### src/rtl/instr_sequencer.sv
`timescale 1ns/1ps
// Instruction feeder: steps through a small {opcode, op1, op2} program memory, issues one
// word at a time to the core, waits out its two-register latency and captures result/flags.
module instr_sequencer #(
    parameter int         DEPTH   = 16,
    parameter int         AW      = 4,
    parameter logic [7:0] HALT_OP = 8'hFF
) (
    input  logic          clk,
    input  logic          reset,
    input  logic          prog_we,
    input  logic [AW-1:0] prog_addr,
    input  logic [23:0]   prog_wdata,
    input  logic          start,
    output logic [7:0]    opcode_out,
    output logic [7:0]    operand1_out,
    output logic [7:0]    operand2_out,
    input  logic [7:0]    proc_result,
    input  logic [7:0]    proc_flags,
    output logic          res_valid,
    output logic [7:0]    res_data,
    output logic [7:0]    res_flags,
    output logic [AW-1:0] res_pc,
    output logic [AW-1:0] pc,
    output logic          busy,
    output logic          done
);

    typedef enum logic [2:0] {
        S_IDLE    = 3'd0,
        S_FETCH   = 3'd1,
        S_WAIT1   = 3'd2,
        S_WAIT2   = 3'd3,
        S_CAPTURE = 3'd4,
        S_DONE    = 3'd5
    } state_t;

    state_t        state_q, state_d;
    logic [AW-1:0] pc_q, pc_d;
    logic          done_q, done_d;
    logic [7:0]    opcode_q, opcode_d;
    logic [7:0]    operand1_q, operand1_d;
    logic [7:0]    operand2_q, operand2_d;
    logic          res_valid_q, res_valid_d;
    logic [7:0]    res_data_q, res_data_d;
    logic [7:0]    res_flags_q, res_flags_d;
    logic [AW-1:0] res_pc_q, res_pc_d;

    logic [23:0]   mem [DEPTH];
    logic [23:0]   fetch_word;
    logic          busy_w;
    logic          mem_we;

    assign busy_w     = (state_q != S_IDLE) && (state_q != S_DONE);
    assign mem_we     = prog_we && !busy_w;
    assign fetch_word = mem[pc_q];

    // Program memory has no reset: contents survive an aborted run.
    always_ff @(posedge clk) begin
        if (mem_we) begin
            mem[prog_addr] <= prog_wdata;
        end
    end

    always_ff @(posedge clk or negedge reset) begin
        if (!reset) begin
            state_q     <= S_IDLE;
            pc_q        <= '0;
            done_q      <= 1'b0;
            opcode_q    <= '0;
            operand1_q  <= '0;
            operand2_q  <= '0;
            res_valid_q <= 1'b0;
            res_data_q  <= '0;
            res_flags_q <= '0;
            res_pc_q    <= '0;
        end else begin
            state_q     <= state_d;
            pc_q        <= pc_d;
            done_q      <= done_d;
            opcode_q    <= opcode_d;
            operand1_q  <= operand1_d;
            operand2_q  <= operand2_d;
            res_valid_q <= res_valid_d;
            res_data_q  <= res_data_d;
            res_flags_q <= res_flags_d;
            res_pc_q    <= res_pc_d;
        end
    end

    always_comb begin
        state_d     = state_q;
        pc_d        = pc_q;
        done_d      = done_q;
        opcode_d    = opcode_q;
        operand1_d  = operand1_q;
        operand2_d  = operand2_q;
        res_valid_d = 1'b0;
        res_data_d  = res_data_q;
        res_flags_d = res_flags_q;
        res_pc_d    = res_pc_q;

        case (state_q)
            S_IDLE, S_DONE: begin
                if (start) begin
                    pc_d    = '0;
                    done_d  = 1'b0;
                    state_d = S_FETCH;
                end
            end
            S_FETCH: begin
                // A halt word is never issued, so the core keeps its last operands.
                if (fetch_word[23:16] == HALT_OP) begin
                    done_d  = 1'b1;
                    state_d = S_DONE;
                end else begin
                    opcode_d   = fetch_word[23:16];
                    operand1_d = fetch_word[15:8];
                    operand2_d = fetch_word[7:0];
                    state_d    = S_WAIT1;
                end
            end
            S_WAIT1: state_d = S_WAIT2;
            S_WAIT2: state_d = S_CAPTURE;
            S_CAPTURE: begin
                res_data_d  = proc_result;
                res_flags_d = proc_flags;
                res_pc_d    = pc_q;
                res_valid_d = 1'b1;
                if (pc_q == AW'(DEPTH - 1)) begin
                    done_d  = 1'b1;
                    state_d = S_DONE;
                end else begin
                    pc_d    = pc_q + AW'(1);
                    state_d = S_FETCH;
                end
            end
            default: state_d = S_IDLE;
        endcase
    end

    assign opcode_out   = opcode_q;
    assign operand1_out = operand1_q;
    assign operand2_out = operand2_q;
    assign res_valid    = res_valid_q;
    assign res_data     = res_data_q;
    assign res_flags    = res_flags_q;
    assign res_pc       = res_pc_q;
    assign pc           = pc_q;
    assign busy         = busy_w;
    assign done         = done_q;

endmodule
### config.mk
export PLATFORM = ihp-sg13g2
export DESIGN_NAME = instr_sequencer
export DESIGN_NICKNAME = d
export VERILOG_FILES = /design/src/rtl/instr_sequencer.sv
export SDC_FILE = /design/constraint.sdc
export NUM_CORES = 1
export LEC_CHECK = 0
export BUFFER_PORTS_ARGS = -buffer_cell sg13g2_buf_2
export CAP_MARGIN = 30
export CORE_UTILIZATION = 54
export DETAILED_ROUTE_END_ITERATION = 12
export GPL_TIMING_DRIVEN = 0
export PLACE_DENSITY = 0.84
export SLEW_MARGIN = 20
export SYNTH_ARGS = -nofsm -noshare
export SYNTH_HDL_FRONTEND = slang
export SYNTH_SLANG_ARGS = --single-unit
### constraint.sdc
create_clock -name clk -period 1.5 [get_ports clk]
set_input_delay 0.3 -clock clk [delete_from_list [all_inputs] [get_ports clk]]
set_output_delay 0.3 -clock clk [all_outputs]
set_load 0.005 [all_outputs]
# Yosys cells after proc, flatten, opt, wreduce, memory -nomap -nowiden

Memory sizes are Yosys's and may differ from the RTL's.
Index checks and enable logic that the tools add are counted.

Output and inout port bits: 51
Logic and storage cells: 50
Memories kept: 1
RAM bits: 384
Flip-flop bits (word level): 53
Input port bits: 48

Bitwise gates (word level): 1
Add/subtract/negate cells: 1
Eq/ne operators: 12
Mux-type cells: 14
Reductions and logical operators: 11

Memory list:

| memory | depth | width | read ports | clocked after memory_dff | write ports | line | source |
|---|---|---|---|---|---|---|---|
| mem    | 16    | 24    | 1          | 0                        | 1           | 49   | `logic [23:0] mem [DEPTH];` |

Operator list:

| kind                | count |
|---|---|
| $pmux 3 s5          | 1 |
| $mux 3              | 3 |
| $eq 8x8->1 const B  | 1 |
| $mux 4              | 2 |
| $ne 2x2->1 const B  | 4 |
| $pmux 4 s2          | 1 |
| $eq 3x2->1 const B  | 2 |
| $eq 3x3->1 const B  | 2 |
| $mux 1              | 6 |
| $reduce_bool 3->1   | 2 |
| $add 4x1->4 const B | 1 |
| $eq 4x4->1 const B  | 1 |
| $reduce_and 4->1    | 1 |
| $eq 3x1->1 const B  | 1 |
| $logic_not 3->1     | 1 |
| $ne 3x3->1 const B  | 1 |
| $pmux 1 s3          | 1 |
| $reduce_and 3->1    | 1 |
| $logic_and 1x1->1   | 2 |
| $reduce_and 2->1    | 1 |
| $reduce_bool 2->1   | 1 |
| $reduce_or 2->1     | 1 |
| $logic_not 1->1     | 1 |
| $not 1->1           | 1 |

# Longest topological paths before layout

Gate-level depths: netlist of run 1.

Word-level depth: 6
Depth in mapped cells: 13
Depth with buffers taken out: 8

# Least setup slack after synthesis of run 1

No wires, ideal clock.

Kind: flip-flop to flip-flop
Start point: register pc_q[0] (netlist: pc[0])
End point: register operand1_q[0] (netlist: operand1_out[0])
Stages on the path, launching flop included: 13
Path slack: -171 ps
Library setup time: 122 ps
Data required time: 1378 ps
Period minus slack after synthesis: 1671 ps
Buffers on the path: 6
Arrival time: 1549 ps
Cells stage by stage: dfrbpq_1 > buf_16 > buf_16 > buf_4 > mux4_1 > a22oi_1 > a221oi_1 > nand4_1 > buf_4 > and2_2 > buf_16 > buf_16 > mux2_1

Longest elaborated chain between the ends: 4

Ends and longest elaborated chain:

| item                       | line | source |
|---|---|---|
| from (decl)                | 39   | `logic [AW-1:0] pc_q, pc_d;` |
| from (signal assigned)     | 79   | `pc_q <= pc_d;` |
| $mem_v2 16x24 *            | -    |  |
| $eq 8x8->1                 | 113  | `if (fetch_word[23:16] == HALT_OP) begin` |
| $not 1->1 (no line)        | -    |  |
| $reduce_and 2->1 (no line) | -    |  |
| to (signal assigned)       | 82   | `operand1_q <= operand1_d;` |
| to (decl)                  | 42   | `logic [7:0] operand1_q, operand1_d;` |

Mark *: on every way between the ends. The rest lies on a longest branch, timed or not.
A chain may end at the register's enable or synchronous reset.

# Worst setup path after layout of run 1

Start point: register pc_q[0] (netlist: pc[0])
End point: register operand1_q[4] (netlist: operand1_out[4])

Same word-level chain as after synthesis.

==> impl_results.md, run 1 <==
- Finished Cell Area: 49500 µm²
- Final global-route overflow total: 0
- Simple-Gate Fraction of Synth Area: 2.39%
- Antenna Nets Post-Route: 0
- Largest family of logic cells by synthesized area: multiplexers
- Multi-input logic area: 13300 µm²
- CTS max path bufs: 3
- Routed vias: 13900
- Req. time, crit path: 1.73 ns
- CTS H-tree depth: 3
- Hold Slack: 0.144 ns
- Placed cell area: 40500 µm²
- CP peak stage delay: 0.48 ns
- Clock Latency Late Sink: 0.37 ns
- Synth-to-Final Area Change: 36.3%
- Commonest cells post-synth: dfrbpq_1, mux2_1, mux4_1, buf_1, buf_2
- Register area: 21400 µm²
- CP top delay family: buffers and inverters
- Compound-gate portion of the synthesized area: 1.64%
- Synth top area share: 59.0%
- Core ar.: 66500 µm²
- XOR/XNOR share of the synthesized area: 0.0800%
- Area contributors post-synth: dfrbpq_1, mux2_1, mux4_1, buf_1, buf_2
- Violated checks: setup timing
- Leading cell type by number of instances after synthesis: dfrbpq_1
- Initial antenna violation count: 1
- Die area: 86500 µm²
- Status: finished, violations left
- Startpoint Class: flip-flop
- GPL Wtd Cong: 0.454
- Crit Path Category: flip-flop to flip-flop
- Wire per inst: 45.8 µm
- Yosys cell types: 33
- Initial core utilization: 54.6%
- Pwr per Cell Area: 921 nW/µm²
- Final Setup Violations: 406
- GRT Total Usage: 12.8%
- Vias in the first global route: 13900
- Slew headroom: 76.8%
- Min-delay worst type: input pin to flip-flop
- PortBufs: 70
- RSZ-0062 raised after global routing: yes
- Worst path cell trace: buf_16 -> buf_8 -> buf_8 -> buf_2 -> buf_1 -> mux4_1 -> mux4_1 -> mux2_1
- Crit-path max FO: 8
- Worst Path Buf+Inv: 5
- Fin crit share: 131%
- Die X-Extent: 294 µm
- First-pass GRT wire length: 122 mm
- F_max: 0.508 GHz
- CTS tree: done
- Mux cell area share after synthesis: 32.3%
- Cell taking the most area after synthesis: dfrbpq_1
- Largest net degree at the start of global routing: 9
- DRT Pass-1 Iters: 5
- Total of max-cap violations: 0
- Final min period: 1.97 ns
- DRT Wirelength: 93.5 mm
- Lkg Pwr: 1630 nW
- Yosys reg bits: 437
- DRC violations left: 0
- Slew Viols, Final: 0
- Rows: 68
- Clk slew on worst S/H paths: 0.03 ns
- Synthesized area per cell: 28.1 µm²
- Fillers: 2223
- Cells after synthesis: 1293
- Number of DRC markers in iteration 0: 1281
- Ys Warns: 1
- Max VDD drop: 0.0163 V
- Tightest Pin Transition: 0.581 ns
- Tapcells: 0
- Ant. Diodes: 0
- I/O Pins: 99
- Vias per cell: 6.81
- Total CTS buffers: 64
- CP Capture Type: flip-flop
- DP Wirelength: 55.5 mm
- Die Span Y: 294 µm
- Hold Fails Final Rpt: 0
- Crit path DAT: 2.20 ns
- Cts hold-fix bufs: 0
- PnR worst setup slack: -0.469 ns
- Synth Flop Type: dfrbpq_1
- Clock sink total: 437
- Clk root buf: buf_8
- Seq/Total Area, Yosys: 59.0%
- Share of cells above drive strength 1: 20.7%
- Syn Std Cell Area: 36300 µm²
- CP max stage cell: buf_1
- Fin nets: 2090
- Max-fanout violation count: 0
- Setup Skew: 0.0255 ns
-- logic make-up (layout without fill, tap and decap cells) --
family,after synthesis,in the layout
xor gates and xnor gates,2,2
and+or+nand+nor,102,102
DFF,437,437
other,1,384
buffers and inverters,161,527
muxes,532,532
AOI/OAI and AO/OA,58,58
-- sequential cells by signal, summed over array words and instances (netlist names), 3 cells and up --
register,cells
state_q,3
res_flags,8
operand2_out,8
opcode_out,8
mem,384
pc,4
operand1_out,8
res_data,8
res_pc,4
-- power by group --
part,internal (W),switching [W]
clock network,0.00588,0.00355
registers,0.0222,0.00195
logic,0.00736,0.00461
total,0.0354,0.0101
-- stage by stage --
step	setup WS, ns	instances	total power [W]	utilization [%]	setup TNS, ns
2_1_floorplan	-0.0574	1676	0.0309	-	-0.574
3_3_place_gp	-0.622	1746	0.0331	59.8	-83.89
3_5_place_dp	-1.52	1844	0.0338	60.8	-239.09
4_1_cts	-0.448	2004	0.0439	72.2	-55.51
5_1_grt	-0.573	2042	0.0467	74.4	-110.52
6_report	-0.469	2042	0.0455	74.4	-78.80
-- path summary, 6_finish.rpt --
check | from | endpoint | slack, ns | depth (start not counted)
worst max-delay path | pc[0]$_DFFE_PN0P_ | operand1_out[4]$_DFFE_PN0P_ | -0.47 | 8
worst min-delay path | proc_flags[1] | res_flags[1]$_DFFE_PN0P_ | 0.14 | 2
worst max register to register | pc[0]$_DFFE_PN0P_ | operand1_out[4]$_DFFE_PN0P_ | -0.47 | 8
worst min register to register | opcode_out[6]$_DFFE_PN0P_ | opcode_out[6]$_DFFE_PN0P_ | 0.28 | 2
max in group asynchronous | reset | res_data[6]$_DFFE_PN0P_ | 0.33 | 4
min in group asynchronous | reset | state_q[2]$_DFFE_PN0P_ | 0.53 | 3
-- final cells by class --
class | instances | area share (%)
Buffer | 136 | 5.65
Clock buffer | 66 | 5.61
Tie cell | 384 | 5.64
Sequential cell | 437 | 43.3
Inverter | 15 | 0.191
Multi-Input combinational cell | 694 | 26.9
Timing Repair Buffer | 310 | 12.7
-- layer usage --
metal / track usage, % / part of all wire, % / wire [µm] / vias up
Metal1: - / - / - / 6299
Metal5: 0 / 0.016 / 15 / -
Metal2: 34.1 / 55 / 51500 / 6986
Metal4: 1.62 / 8.6 / 8010 / 4
Metal3: 17.5 / 36 / 34000 / 617
-- what timing repair did --
action,4_1_cts,5_1_grt
pin swaps,14,30
setup buffers,103,73
setup endpoints to repair,432,424
resized for setup,412,161
-- cells in the final DEF, fill, tap and decap left out, types with 3 or more instances in the layout --
cell and n:
dfrbpq_1 433, mux2_1 428, tiehi 384, buf_16 167, buf_1 133, buf_2 110
mux4_1 103, buf_8 91, o21ai_1 27, nor2_1 19, nand2b_1 17, nand2_1 16
a22oi_1 13, inv_1 12, nand2_2 11, buf_4 11, nor2_2 9, a221oi_1 8
a21oi_1 7, nor2b_2 5, and2_1 5, nor2b_1 4, nand2b_2 4, dfrbpq_2 4
nand4_1 3
Note: power is estimated with default switching activity, not from simulation.
==> run 2: changes to the inputs <==
- PLACE_DENSITY: 0.84 -> 0.89
==> impl_results.md, run 2 (synthesized netlist as in run 1, its figures left out) <==
- Number of DRC markers in iteration 0: 856 (-33%)
- Clk slew on worst S/H paths: 0.03 ns (about the same)
- Largest net degree at the start of global routing: 9 (unchanged)
- Setup Skew: 0.00841 ns (-0.0171 ns)
- Fin crit share: 139% (+7.4 points)
- GRT Total Usage: 11.6% (-1.2 points)
- NetSw: 0.00920 W (-9.0%)
- Setup WS pre-CTS: -1.46 ns (+0.0645 ns)
- Commonest cells after routing, fill and taps aside: dfrbpq_1, mux2_1, tiehi
- Share of cells above drive strength 1: 16.5% (-4.2 points)
- DP Wirelength: 55.2 mm (-0.65%)
- Crit Path Category: flip-flop to flip-flop
- PortBufs: 70 (unchanged)
- Fin nets: 2041 (-2.3%)
- CTS max path bufs: 3 (unchanged)
- Die area: 86500 µm² (unchanged)
- Final global-route overflow total: 0 (unchanged)
- RSZ-0062 raised after global routing: yes
- CP max stage cell: mux4_1
- Commonest non-fill, non-tap cell in the layout: dfrbpq_1
- Clk root buf: buf_8
- Slew headroom: 85.6% (+8.8 points)
- Die Span Y: 294 µm (unchanged)
- CP peak stage delay: 0.23 ns (-0.25 ns)
- PnR worst setup slack: -0.579 ns (-0.110 ns)
- Fillers: 2527 (+14%)
- DRT Pass-1 Iters: 5 (unchanged)
- CTS tree: done
- Number of flip-flops in the largest register: 384 (unchanged)
- Final Setup Violations: 271 (-33%)
- Status: finished, violations left
- Synth-to-Final Area Change: 25.6%
- Final min period: 2.08 ns (+0.110 ns)
- Tightest Pin Transition: 0.361 ns (-0.220 ns)
- Worst path cell trace: buf_16 -> buf_4 -> mux4_1 -> a22oi_1 -> buf_1 -> buf_1 -> buf_1 -> buf_1 -> buf_1 -> buf_1 -> buf_1 -> buf_2 -> buf_1 -> buf_1 -> buf_1 -> buf_1 -> buf_1 -> buf_1 -> buf_1 -> buf_1 -> a22oi_1
- Max-fanout violation count: 0 (unchanged)
- Hold Fails Final Rpt: 0 (unchanged)
- Comb pwr share: 25.3% (-1.0 points)
- Rows: 68 (unchanged)
- Initial antenna violation count: 0 (-1)
- Routed vias: 12900 (-6.9%)
- Tapcells: 0 (unchanged)
- Antenna Nets Post-Route: 0 (unchanged)
- Pwr per Cell Area: 971 nW/µm² (+5.4%)
- Initial core utilization: 54.6% (unchanged)
- Ant. Diodes: 0 (unchanged)
- Core ar.: 66500 µm² (unchanged)
- Max VDD drop: 0.0156 V (-4.4%)
- Slew Viols, Final: 0 (unchanged)
- Crit path DAT: 2.29 ns (+0.09 ns)
- DRT Wirelength: 79.2 mm (-15%)
- Vias in the first global route: 13600 (-1.9%)
- Most frequent cell on the critical path: buf_1
- Hold Slack: 0.152 ns (+0.00874 ns)
- Vias per cell: 6.50 (-4.6%)
- Clock Latency Late Sink: 0.34 ns (-0.03 ns)
- Startpoint Class: flip-flop
- Violated checks: setup timing
- Metal2 Track Usage GR: 29.8% (-4.3 points)
- Seq pwr share: 54.0% (+1.0 points)
- Worst Path Buf+Inv: 18 (+13)
- First-pass GRT wire length: 114 mm (-6.7%)
- Reg with most FFs: mem
- CP top delay family: buffers and inverters
- Switching part of the total: 20.8% (-1.4 points)
- Lkg Pwr: 1740 nW (+7.3%)
- CTS H-tree depth: 3 (unchanged)
- GR Layer Usage Metal3: 17.0% (-0.51 points)
- Most Crowded Layer GR: Metal2
- Min-delay worst type: input pin to flip-flop
- Total of max-cap violations: 0 (unchanged)
- Req. time, crit path: 1.72 ns (about the same)
- DRC violations left: 0 (unchanged)
- CP Capture Type: flip-flop
- Clock Power Share: 20.7% (about the same)
- I/O Pins: 99 (unchanged)
- Clock sink total: 437 (unchanged)
- Wire per inst: 39.7 µm (-13%)
- Total CTS buffers: 64 (unchanged)
- GPL Wtd Cong: 0.468 (+3.1%)
- Crit-path max FO: 6 (-2)
- Die X-Extent: 294 µm (unchanged)
- Internal power of the cells: 0.0350 W (-1.2%)
- GRT Metal4 Usage: 1.19% (-0.43 points)
- F_max: 0.481 GHz (-5.3%)
## run 2: path summary, 6_finish.rpt
| kind | endpoint | slack [ns] | start | depth (start not counted) |
|---|---|---|---|---|
| max | opcode_out[4]$_DFFE_PN0P_ | -0.58 | pc[0]$_DFFE_PN0P_ | 21 |
| min reg2reg | state_q[1]$_DFFE_PN0P_ | 0.27 | state_q[2]$_DFFE_PN0P_ | 1 |
| min | res_data[2]$_DFFE_PN0P_ | 0.15 | proc_result[2] | 2 |
| min in group asynchronous | res_pc[2]$_DFFE_PN0P_ | 0.38 | reset | 2 |
| max reg2reg | opcode_out[4]$_DFFE_PN0P_ | -0.58 | pc[0]$_DFFE_PN0P_ | 21 |
| max in group asynchronous | opcode_out[4]$_DFFE_PN0P_ | 0.30 | reset | 5 |
## run 2: layout make-up
cell class | count | area (µm²) | share of cell area [%]
plain buffers | 138 | 1980 | 4.35
clock buffers | 66 | 2780 | 6.09
flip-flops and latches | 437 | 21400 | 47.0
tie cells | 384 | 2790 | 6.12
inverters | 15 | 90.7 | 0.199
multi-input cells | 694 | 13300 | 29.1
repair buffers | 259 | 3240 | 7.12
## run 2: power by group through the flow
stage               Combinational [W]  Sequential, W  Clock, W
CTS                            0.0108         0.0238   0.00912
floorplan                     0.00759         0.0233         0
global placement              0.00948         0.0236         0
global route                   0.0118         0.0242   0.00951
finish                         0.0112         0.0239   0.00917
detailed placement            0.00994         0.0239         0
## run 2: worst reg2reg max path, delay by kind of cell, from the launching register on
| family | cells | stage delay [ns] |
|---|---|---|
| compound gates | 2 | 0.21 |
| mux | 1 | 0.23 |
| flops | 1 | 0.21 |
| buf+inv | 18 | 1.32 |
## run 2: metal layers
metal | part of all wire, % | routed length, µm
Metal2 | 54 | 42900
Metal4 | 5.6 | 4470
Metal3 | 40 | 31800
Metal5 | 0.056 | 44
## run 2: per-stage QoR
stage | instance area [µm²] | setup TNS [ns] | utilization [%] | power (W) | std cells
6_report | 45600 | -32.04 | 68.5 | 0.0442 | 1993
5_1_grt | 45600 | -68.67 | 68.5 | 0.0455 | 1993
4_1_cts | 45200 | -40.04 | 68.0 | 0.0437 | 1979
3_5_place_dp | 40500 | -237.79 | 60.9 | 0.0338 | 1845
3_3_place_gp | 39800 | -78.84 | 59.8 | 0.0331 | 1746
2_1_floorplan | 39100 | -0.574 | - | 0.0309 | 1676
## run 2: what timing repair did
action,in CTS,in global routing
pin swaps,14,12
gates resized for setup,243,44
setup buffers,75,24
endpoints found under the setup margin,433,404
hold buffers,0,0
==> run 3: changes to the inputs <==
- SKIP_LAST_GASP: default -> 1
- clock period: 1.5 -> 1.8 ns (I/O delays scaled with it)
==> impl_results.md, run 3 (synthesized netlist as in run 1, its figures left out) <==
- Status: finished, violations left
- Violated checks: setup timing
- Min-delay worst type: input pin to flip-flop
- Die Span Y: 294 µm (unchanged)
- F_max: 0.499 GHz (+3.7%)
- Clock sink total: 437 (unchanged)
- CP Capture Type: flip-flop
- Synth-to-Final Area Change: 23.7%
- R2R Setup Slk: -0.20 ns (+0.37 ns)
- Startpoint Class: flip-flop
- Comb pwr share: 24.7% (-0.6 points)
- DP Wirelength: 55.5 mm (+0.54%)
- Tightest Pin Transition: 0.497 ns (+0.136 ns)
- Antenna Nets Post-Route: 0 (unchanged)
- Routed vias: 12700 (-1.8%)
- Total CTS buffers: 64 (unchanged)
- PnR worst setup slack: -0.204 ns (+0.375 ns)
- Metal4 wirelength from detailed routing: 3.58 mm (-20%)
- Finished Core Util: 67.5% (-1.0 points)
- Crit Path Category: flip-flop to flip-flop
- Crit path DAT: 2.22 ns (-0.07 ns)
- NetSw: 0.00753 W (-18%)
- Final min period: 2.00 ns (-0.0748 ns)
- Reg with most FFs: mem
- CTS tree: done
- Largest net degree at the start of global routing: 9 (unchanged)
- GPL Wtd Cong: 0.460 (-1.9%)
- Req. time, crit path: 2.02 ns (+0.30 ns)
- Fillers: 2555 (+1.1%)
- Clock Latency Late Sink: 0.35 ns (about the same)
- Vias in the first global route: 13200 (-3.1%)
- Fin crit share: 111% (-27 points)
- Metal3 routed wirelength: 31.0 mm (-2.3%)
- Die area: 86500 µm² (unchanged)
- Register area: 21400 µm² (about the same)
- First-pass GRT wire length: 110 mm (-3.3%)
- Fin nets: 1997 (-2.2%)
- Commonest non-fill, non-tap cell in the layout: dfrbpq_1
- Initial antenna violation count: 0 (unchanged)
- Die X-Extent: 294 µm (unchanged)
- Slew headroom: 80.2% (-5.4 points)
- I/O Pins: 99 (unchanged)
- Rows: 68 (unchanged)
- Internal power of the cells: 0.0290 W (-17%)
- DRT Pass-1 Iters: 5 (unchanged)
- GRT Total Usage: 11.3% (-0.33 points)
- Core ar.: 66500 µm² (unchanged)
- Share of cells above drive strength 1: 15.9% (-0.60 points)
- Total of max-cap violations: 0 (unchanged)
- Crit-path max FO: 7 (+1)
- Max-fanout violation count: 0 (unchanged)
- Multi-input logic area: 13300 µm² (about the same)
- Seq pwr share: 54.4% (+0.4 points)
- PortBufs: 70 (unchanged)
- Number of flip-flops in the largest register: 384 (unchanged)
- Hold Fails Final Rpt: 0 (unchanged)
- Cts hold-fix bufs: 0 (unchanged)
- Final global-route overflow total: 0 (unchanged)
- Metal2 Wirelength: 42.7 mm (-0.37%)
- Max VDD drop: 0.0116 V (-25%)
- Number of DRC markers in iteration 0: 854 (-0.23%)
- Commonest cells after routing, fill and taps aside: dfrbpq_1, mux2_1, tiehi
- DRC violations left: 0 (unchanged)
- Hold Slack: 0.217 ns (+0.0650 ns)
- Pwr per Cell Area: 814 nW/µm² (-16%)
- Slew Viols, Final: 0 (unchanged)
- Ant. Diodes: 0 (unchanged)
- Tapcells: 0 (unchanged)
- CTS max path bufs: 3 (unchanged)
- RSZ-0062 raised after global routing: yes
- DRT Wirelength: 77.4 mm (-2.3%)
- CTS H-tree depth: 3 (unchanged)
- Setup Skew: 0.0197 ns (+0.0113 ns)
- Clk root buf: buf_8
- Switching part of the total: 20.6% (-0.22 points)
- Initial core utilization: 54.6% (unchanged)
- Clock Power Share: 20.9% (+0.2 points)
- Lkg Pwr: 1770 nW (+1.5%)
- Vias per cell: 6.52 (+0.41%)
- Wire per inst: 39.7 µm (about the same)
- Final Setup Violations: 21 (-92%)
- Clk slew on worst S/H paths: 0.03 ns (about the same)
run 3: cell count changes in the layout (fill, tap and decap cells not counted), moves of 2 or more:
cell / before / now
dfrbpq_2: 5 / 2
buf_2: 103 / 94
buf_1: 166 / 140
buf_4: 41 / 50
buf_8: 77 / 64
a21oi_1: 9 / 7
buf_16: 76 / 71
dfrbpq_1: 432 / 435
a21oi_2: 0 / 2
run 3: worst max-delay path, cell delays in order, from the launching register on:
cell and delay, ns:
dfrbpq_2 0.20, buf_16 0.09, buf_16 0.07, buf_16 0.07
buf_4 0.10, mux2_1 0.17, o21ai_1 0.17, nor3_2 0.08
o21ai_1 0.16, a21oi_2 0.07, nand4_1 0.07, buf_2 0.10
and2_2 0.18, buf_4 0.13, buf_8 0.09, mux2_1 0.16
run 3: layout make-up:
type	instances	area share, %
plain buffers	139	4.04
clock buffers	66	6.18
inverters	15	0.210
multi-input cells	694	29.6
flip-flops and latches	437	47.7
tie cells	384	6.21
repair buffers	214	6.09
run 3: power groups by stage:
stage / sequential (W) / combinational, W / clock, W
floorplan: 0.0194 / 0.00628 / 0
global placement: 0.0197 / 0.00786 / 0
detailed placement: 0.0199 / 0.00824 / 0
CTS: 0.0198 / 0.00884 / 0.00763
global route: 0.0201 / 0.00954 / 0.00796
finish: 0.0199 / 0.00902 / 0.00765
run 3: per-stage QoR:
step	instances	setup slack [ns]	total power (W)	cell area, µm²	TNS, ns
2_1_floorplan	1676	0.129	0.0257	39100	0
3_3_place_gp	1746	-0.326	0.0276	39700	-3.85
3_5_place_dp	1844	-1.22	0.0281	40400	-127.87
4_1_cts	1946	-0.192	0.0363	44300	-3.77
5_1_grt	1949	-0.318	0.0376	44900	-10.05
6_report	1949	-0.204	0.0365	44900	-3.41
run 3: per-layer routing:
| layer | share of wire [%] | up-vias | global-route usage, % |
|---|---|---|---|
| Metal5 | 0.025 | - | 0 |
| Metal2 | 55 | 6201 | 29.3 |
| Metal3 | 40 | 401 | 16.6 |
| Metal4 | 4.6 | 3 | 0.686 |
| Metal1 | - | 6108 | - |
run 3: what timing repair did:
action	in CTS	in global routing
gates resized for setup	167	76
cloned	0	0
pin swaps	11	19
setup buffers	39	13
setup endpoints to repair	346	300
run 3: path summary, 6_finish.rpt:
check,from,end,cells past startpoint
max,pc[0]$_DFFE_PN0P_,operand1_out[7]$_DFFE_PN0P_,15
min,proc_flags[2],res_flags[2]$_DFFE_PN0P_,2
max reg2reg,pc[0]$_DFFE_PN0P_,operand1_out[7]$_DFFE_PN0P_,15
min reg2reg,opcode_out[0]$_DFFE_PN0P_,opcode_out[0]$_DFFE_PN0P_,2
max in group asynchronous,reset,res_data[4]$_DFFE_PN0P_,5
min in group asynchronous,reset,operand1_out[3]$_DFFE_PN0P_,2
